**config.mk**
```make
export PLATFORM = ihp-sg13g2
export DESIGN_NAME = pipeline_hazard_ctrl
export DESIGN_NICKNAME = d
export VERILOG_FILES = /design/src/rtl/pipeline_hazard_ctrl.sv
export SDC_FILE = /design/constraint.sdc
export NUM_CORES = 1
export LEC_CHECK = 0
export ABC_AREA = 1
export ABC_CLOCK_PERIOD_IN_PS = 2100
export BUFFER_PORTS_ARGS = -buffer_cell sg13g2_buf_2
export CORE_MARGIN = 22
export CORE_UTILIZATION = 52
export CTS_CLUSTER_DIAMETER = 40
export DETAILED_ROUTE_END_ITERATION = 8
export GPL_TIMING_DRIVEN = 0
export PLACE_DENSITY = 0.78
export SYNTH_ARGS = -nofsm -noshare
export SYNTH_HDL_FRONTEND = slang
export SYNTH_SLANG_ARGS = --single-unit
```
**constraint.sdc**
```tcl
create_clock -name clk -period 2.1 [get_ports clk]
set_input_delay 0.315 -clock clk [delete_from_list [all_inputs] [get_ports clk]]
set_output_delay 0.315 -clock clk [all_outputs]
set_load 0.05 [all_outputs]
```
**src/rtl/pipeline_hazard_ctrl.sv**
```systemverilog
// Hazard/sequencing control for fetch, IF/ID and ID/EX: load-use, branch flush, multi-cycle EX, halt.
// Latency: all controls are combinational (Mealy) from state and inputs; state, cnt and stall_count registered.
// Backpressure: stalls deassert pcWrite/ifidWrite; ID/EX is either held or bubbled, never both.
module pipeline_hazard_ctrl #(
    parameter int MULTI_LAT = 4,
    parameter int CNT_W     = 16
) (
    input  logic             clk,
    input  logic             rst,
    input  logic [3:0]       id_op1,
    input  logic [3:0]       id_op2,
    input  logic             id_uses_op1,
    input  logic             id_uses_op2,
    input  logic [3:0]       ex_regDes,
    input  logic             ex_regWrite,
    input  logic             ex_memRead,
    input  logic             ex_multi,
    input  logic             ex_branch_taken,
    input  logic             halt,
    output logic             pcWrite,
    output logic             ifidWrite,
    output logic             ifidFlush,
    output logic             idexFlush,
    output logic             idexHold,
    output logic             busy,
    output logic [CNT_W-1:0] stall_count
);

    localparam int CW = (MULTI_LAT > 2) ? $clog2(MULTI_LAT) : 1;
    localparam logic [CW-1:0] CNT_LOAD = CW'(MULTI_LAT - 2);

    typedef enum logic [1:0] {
        S_RUN   = 2'd0,
        S_MULTI = 2'd1,
        S_HALT  = 2'd2
    } state_t;

    state_t        state, state_nxt;
    logic [CW-1:0] cnt, cnt_nxt;
    logic          lu;

    assign lu = ex_memRead & ex_regWrite &
                ((id_uses_op1 & (id_op1 == ex_regDes)) |
                 (id_uses_op2 & (id_op2 == ex_regDes)));

    always_comb begin
        state_nxt = state;
        cnt_nxt   = cnt;
        pcWrite   = 1'b0;
        ifidWrite = 1'b0;
        ifidFlush = 1'b0;
        idexFlush = 1'b0;
        idexHold  = 1'b0;
        busy      = 1'b0;

        if (!rst) begin
            // Reset drains both pipeline registers while the PC is frozen.
            ifidFlush = 1'b1;
            idexFlush = 1'b1;
            state_nxt = S_RUN;
            cnt_nxt   = '0;
        end else begin
            case (state)
                S_RUN: begin
                    pcWrite   = 1'b1;
                    ifidWrite = 1'b1;
                    if (halt) begin
                        pcWrite   = 1'b0;
                        ifidWrite = 1'b0;
                        ifidFlush = 1'b1;
                        idexFlush = 1'b1;
                        state_nxt = S_HALT;
                    end else if (ex_branch_taken) begin
                        ifidFlush = 1'b1;
                        idexFlush = 1'b1;
                    end else if (ex_multi) begin
                        pcWrite   = 1'b0;
                        ifidWrite = 1'b0;
                        idexHold  = 1'b1;
                        cnt_nxt   = CNT_LOAD;
                        state_nxt = S_MULTI;
                    end else if (lu) begin
                        pcWrite   = 1'b0;
                        ifidWrite = 1'b0;
                        idexFlush = 1'b1;
                    end
                end
                S_MULTI: begin
                    busy = 1'b1;
                    if (halt) begin
                        ifidFlush = 1'b1;
                        idexFlush = 1'b1;
                        state_nxt = S_HALT;
                    end else if (cnt != '0) begin
                        idexHold = 1'b1;
                        cnt_nxt  = cnt - CW'(1);
                    end else begin
                        pcWrite   = 1'b1;
                        ifidWrite = 1'b1;
                        state_nxt = S_RUN;
                    end
                end
                S_HALT: begin
                    busy      = 1'b1;
                    idexFlush = 1'b1;
                end
                default: begin
                    state_nxt = S_RUN;
                end
            endcase
        end
    end

    always_ff @(posedge clk) begin
        if (!rst) begin
            state       <= S_RUN;
            cnt         <= '0;
            stall_count <= '0;
        end else begin
            state <= state_nxt;
            cnt   <= cnt_nxt;
            if (!pcWrite && (stall_count != {CNT_W{1'b1}}))
                stall_count <= stall_count + CNT_W'(1);
        end
    end

endmodule

```
==> flow_metrics.env, run 1 <==
export IMPL_yosys_warnings=1
export IMPL_die_h_um=111
export IMPL_worst_pin_slew_ps=201
export IMPL_h_tree_depth=2
export IMPL_synth_area_top_cells="dfrbpq_1 (42%), nand2_1 (9.6%), a21oi_1 (6.6%)"
export IMPL_cts_tree="built"
export IMPL_drtPass1Iterations=4
export IMPL_pwr_density_cell_nw_per_um2=261
export IMPL_yosysMostFrequentCell="nand2_1"
export IMPL_cts_buffers=5
export IMPL_fillers=223
export IMPL_drc_errors=0
export IMPL_final_setup_tns_ps=0
export IMPL_outcome="finished, final reports clean"
export IMPL_period_share_pct=93.1
export IMPL_worstReg2RegStart="stall_count[0]"
export IMPL_cp_arrival_ps=2030
export IMPL_drtAntennaViolNets=0
export IMPL_antenna_found_initial=0
export IMPL_portBuffers=42
export IMPL_grt_pass1_vias=1387
export IMPL_synth_top_cell_area_share_pct=42.0
export IMPL_yosysTopAreaCell="dfrbpq_1"
export IMPL_ir_worst_vdd_mv=5.70
export IMPL_finalSetupViolations=0
export IMPL_clockBufferDepth=2
export IMPL_maxCapViolations=0
export IMPL_place_detailed_hpwl_um=4320
export IMPL_final_core_util_pct=69.3
export IMPL_area_growth_pct=27.3
export IMPL_syn_inst=177
export IMPL_dp_cells=242
export IMPL_cp_end_kind="register"
export IMPL_r2r_cells=12
export IMPL_drt_wl_total_um=5240
export IMPL_hold_viol_final=0
export IMPL_relSlewSlack_pct=92.0
export IMPL_period_needed_ps=1960
export IMPL_die_area_um2=12300
export IMPL_grt_usage_pct=6.20
export IMPL_grt_max_degree=9
export IMPL_hold_depth=2
export IMPL_ys_top_cells_by_count="nand2_1 (31), inv_1 (23), nor2_1 (21)"
export IMPL_insertedDiodeCount=0
export IMPL_layout_cells_non_filler=253
export IMPL_fanout_violations=0
export IMPL_r2r_setup_slack_ps=140
export IMPL_worstHoldEndpoint="stall_count[3]"
export IMPL_yosysSeqAreaShare_pct=42.0
export IMPL_vias_per_cell=5.29
export IMPL_detailed_place_area_um2=2880
export IMPL_syn_avg_cell_area_um2=13.2
export IMPL_first_iter_violations=72
export IMPL_drive_gt1_share_pct=23.7
export IMPL_core_area_um2=4290
export IMPL_cts_root_buf="buf_2"
export IMPL_slew_viol_final=0
export IMPL_placementRows=17
export IMPL_max_freq_mhz=511
export IMPL_gp_congestion=0.564
export IMPL_p_leak_nw=94.6
export IMPL_fin_area_um2=2970
export IMPL_wl_per_cell_um=20.7
export IMPL_chipWidth_um=111
export IMPL_clk_latency_ps=190
export IMPL_gr_total_overflow=0
export IMPL_vias=1338
export IMPL_crit_path_start_kind="register"
export IMPL_fin_skew_ps=6.91
export IMPL_clk_pin_slew_ps=50
export IMPL_cp_max_fo=8
export IMPL_clkSinkCount=20
export IMPL_start_util_pct=54.5
export IMPL_ys_ff_latch=20
export IMPL_r2r_end="stall_count[5]"
export IMPL_synth_ff_type="dfrbpq_1"
export IMPL_post_cts_resized=0
export IMPL_hp_start="stall_count[3]"
export IMPL_grt_pass1_wl_um=8530
export IMPL_io_pins=43
export IMPL_taps=0
export IMPL_nets=276
export IMPL_cp_required_ps=2170
export IMPL_hold_path_class="register to register"
export IMPL_syn_cell_area_um2=2340
export IMPL_critPathKind="register to register"
export IMPL_yosysUniqueCellTypes=24
==> layout make-up <==
type / count / area (um2) / share of cell area [%]
Buffer: 6 / 70.8 / 2.38
Inverter: 23 / 125 / 4.21
Clock buffer: 5 / 45.4 / 1.53
Sequential cell: 20 / 980 / 33.0
Timing Repair Buffer: 52 / 454 / 15.3
Tie cell: 20 / 145 / 4.88
Multi-Input combinational cell: 127 / 1150 / 38.8
==> state kept, by name (all words and copies together) (netlist names) <==
| name | flops |
|---|---|
| stall_count | 16 |
| cnt | 2 |
| state | 2 |
==> stage by stage <==
step	worst slack [ps]	total power (W)	hold WS [ps]
6_report	145	0.000775	312
5_1_grt	-18.3	0.000801	328
4_1_cts	135	0.000779	314
3_5_place_dp	181	0.000659	300
3_3_place_gp	420	0.000653	280
2_1_floorplan	428	0.000619	292
==> critical path, cell delays in order, from the launching register on <==
cell	delay, ps
dfrbpq_1	250
nand2_2	100
nor3_2	140
nand4_1	220
nor3_2	170
nand3_1	180
nor3_2	150
nand3_1	100
buf_4	120
buf_8	80
buf_1	160
a21oi_2	80
and2_1	90
==> placed cells by master (no fill, tap or decap), types with 4 or more instances in the layout <==
cell type	netlist	routed
dfrbpq_1	20	20
nand2_1	31	31
buf_1	2	12
xnor2_1	8	8
tiehi	1	20
nand2b_1	6	6
nand3_1	16	16
a21oi_1	17	17
inv_1	23	23
buf_2	2	49
nor2_1	21	21
nor2b_1	4	4
nor3_1	8	8
==> kinds of logic (layout without fill, tap and decap cells) <==
| logic type | count (synthesis) | count (layout) | share of synthesized area (%) |
|---|---|---|---|
| buf+inv | 29 | 86 | 8.39 |
| compound gates | 21 | 21 | 8.70 |
| other cells | 1 | 20 | 0.311 |
| flops | 20 | 20 | 42.0 |
| xor+xnor | 8 | 8 | 4.97 |
| simple gates | 98 | 98 | 35.7 |
==> worst max path at each step <==
stage                        start             end  slack, ps  depth (start not counted)
floorplan           stall_count[1]  stall_count[1]        430                         12
finish              stall_count[0]  stall_count[5]        140                         12
detailed placement  stall_count[1]  stall_count[5]        180                         12
CTS                 stall_count[0]  stall_count[5]        140                         12
global placement      ex_regDes[0]         pcWrite        420                         13
global route        stall_count[0]  stall_count[5]        -20                         12
==> report_power, final <==
group | switching, W | internal (W)
combinational | 0.0000745 | 0.0000414
sequential | 0.00000872 | 0.000527
clock | 0.0000759 | 0.0000474
total | 0.000159 | 0.000615
==> per-layer routing <==
| metal | up-vias | part of all wire, % | wire length [um] | global-route usage, % |
|---|---|---|---|---|
| Metal1 | 710 | - | - | - |
| Metal3 | 39 | 39 | 2070 | 8.78 |
| Metal2 | 589 | 57 | 2980 | 16.8 |
| Metal5 | - | 0 | 0 | 0 |
| Metal4 | 0 | 3.6 | 190 | 0.275 |
==> repair_timing <==
item	in CTS	in global routing
endpoints found under the setup margin	0	8
hold buffers	0	0
setup buffers	0	6
Power figures use the tool's default switching activity.
==> inputs of run 2 (changes only) <==
--- a/config.mk
+++ b/config.mk
@@ -10,9 +10,9 @@
 export BUFFER_PORTS_ARGS = -buffer_cell sg13g2_buf_2
 export CORE_MARGIN = 22
 export CORE_UTILIZATION = 52
-export CTS_CLUSTER_DIAMETER = 40
+export CTS_CLUSTER_DIAMETER = 30
 export DETAILED_ROUTE_END_ITERATION = 8
-export GPL_TIMING_DRIVEN = 0
+export GPL_TIMING_DRIVEN = 1
 export PLACE_DENSITY = 0.78
 export SYNTH_ARGS = -nofsm -noshare
 export SYNTH_HDL_FRONTEND = slang
==> run 2 against run 1 <==
Net effect: clock-buffer cell count unchanged; die area unchanged; global-route usage down 0.38 points; flip-flop and latch count unchanged; sequential share of layout area up 0.97 points; critical path depth unchanged; cell count down 3.6%; critical path type unchanged.
==> flow_metrics.env, run 2 (synthesis gave the netlist of run 1 again) <==
export IMPL_p_leak_nw=97.4
export IMPL_vias_per_cell=5.27
export IMPL_cp_end_kind="register"
export IMPL_fanout_violations=0
export IMPL_relSlewSlack_pct=91.3
export IMPL_timing_hold_ws_ps=300
export IMPL_hold_path_class="register to register"
export IMPL_critPathKind="register to register"
export IMPL_chipWidth_um=111
export IMPL_slew_viol_final=0
export IMPL_crit_family="simple AND/OR/NAND/NOR gates"
export IMPL_rsz0062_at_grt="no"
export IMPL_placementRows=17
export IMPL_cts_root_buf="buf_2"
export IMPL_clk_latency_ps=200
export IMPL_cp_slowest_stage_delay_ps=250
export IMPL_pwr_density_cell_nw_per_um2=268
export IMPL_hold_viol_final=0
export IMPL_ir_worst_vdd_mv=2.62
export IMPL_critPathSlowestCell="dfrbpq_1"
export IMPL_start_util_pct=54.5
export IMPL_mostFrequentLayoutCell="buf_2"
export IMPL_fillers=237
export IMPL_drt_wl_total_um=4810
export IMPL_post_place_ws_ps=198
export IMPL_finalSetupViolations=0
export IMPL_taps=0
export IMPL_cts_buffers=5
export IMPL_die_area_um2=12300
export IMPL_grt_max_degree=9
export IMPL_dr_wl_metal3_um=1990
export IMPL_cp_required_ps=2180
export IMPL_worst_pin_slew_ps=217
export IMPL_maxCapViolations=0
export IMPL_final_cell_mix="buf_2 (47), nand2_1 (31), inv_1 (23)"
export IMPL_core_area_um2=4290
export IMPL_path_cells="nand2_2, nor3_2, nand4_1, nor3_2, nand3_1, nor3_2, nand3_1, buf_4, buf_1, nand3_1, nand2_1, nor2_1"
export IMPL_area_growth_pct=23.6
export IMPL_clockBufferDepth=2
export IMPL_gr_total_overflow=0
export IMPL_grt_busiest_layer="Metal2"
export IMPL_reg_top3="stall_count: 16 flops, cnt: 2 flops, state: 2 flops"
export IMPL_drive_gt1_share_pct=23.4
export IMPL_fin_area_um2=2890
export IMPL_metal2_length_um=2610
export IMPL_cts_tree="built"
export IMPL_detailed_place_area_um2=2830
export IMPL_max_freq_mhz=564
export IMPL_final_core_util_pct=67.3
export IMPL_crit_path_start_kind="register"
export IMPL_first_iter_violations=110
export IMPL_grt_use_metal2_pct=15.8
export IMPL_gp_congestion=0.554
export IMPL_cp_arrival_ps=1850
export IMPL_post_cts_resized=0
export IMPL_top_register="stall_count"
export IMPL_crit_buf_inv=2
export IMPL_antenna_found_initial=0
export IMPL_largest_reg_flops=16
export IMPL_outcome="finished, final reports clean"
export IMPL_cp_max_fo=8
export IMPL_fin_skew_ps=3.53
export IMPL_place_detailed_hpwl_um=3990
export IMPL_clk_pin_slew_ps=60
export IMPL_grt_pass1_vias=1289
export IMPL_insertedDiodeCount=0
export IMPL_drtPass1Iterations=4
export IMPL_grt_util_metal4_pct=0.157
export IMPL_grt_usage_pct=5.82
export IMPL_period_share_pct=84.4
export IMPL_portBuffers=42
export IMPL_vias=1287
export IMPL_h_tree_depth=2
export IMPL_wl_metal4_um=206
export IMPL_clkSinkCount=20
export IMPL_final_setup_tns_ps=0
export IMPL_period_needed_ps=1770
export IMPL_wl_per_cell_um=19.7
export IMPL_nets=267
export IMPL_drc_errors=0
export IMPL_drtAntennaViolNets=0
export IMPL_metal3_usage_pct=8.34
export IMPL_die_h_um=111
export IMPL_io_pins=43
export IMPL_setup_ws_ps=327
export IMPL_grt_pass1_wl_um=7800
==> run 2: per-stage QoR <==
| step | power, W | cells |
|---|---|---|
| 6_report | 0.000772 | 244 |
| 5_1_grt | 0.000805 | 244 |
| 4_1_cts | 0.000777 | 243 |
| 3_5_place_dp | 0.000656 | 238 |
| 3_3_place_gp | 0.000652 | 238 |
| 2_1_floorplan | 0.000619 | 196 |
==> run 2: power breakdown <==
part	total (W)	internal, W	switching (W)
registers	0.000535	0.000527	0.00000862
logic	0.000113	0.0000401	0.0000724
clock network	0.000125	0.0000473	0.0000772
==> run 2: final cells by class <==
class | instances | area, um2 | share of cell area [%]
Timing Repair Buffer | 49 | 439 | 15.2
Clock buffer | 5 | 45.4 | 1.57
Multi-Input combinational cell | 127 | 1150 | 39.9
Inverter | 23 | 125 | 4.34
Tie cell | 20 | 145 | 5.03
Sequential cell | 20 | 980 | 33.9
==> run 2: path summary, 6_finish.rpt <==
kind,slack (ps),from,endpoint,depth (start not counted)
worst max-delay path,330,stall_count[0],stall_count[0],12
worst min-delay path,300,stall_count[3],stall_count[3],2
worst max register to register,330,stall_count[0],stall_count[0],12
worst min register to register,300,stall_count[3],stall_count[3],2
==> run 2: worst min-delay path, cell delays in order (launching register included) <==
cell and delay, ps:
dfrbpq_1 190, a21oi_1 50, nor2_1 30
==> run 2: layer usage <==
metal   up-vias  share of wire, %
Metal5        -                 0
Metal4        0               4.3
Metal1      695                 -
Metal2      554                54
Metal3       38                41
==> run 2: repair_timing <==
| action | in CTS | in global routing |
|---|---|---|
| hold buffers | 0 | 0 |
| endpoints found under the setup margin | 0 | 5 |
| setup buffers | 0 | 1 |
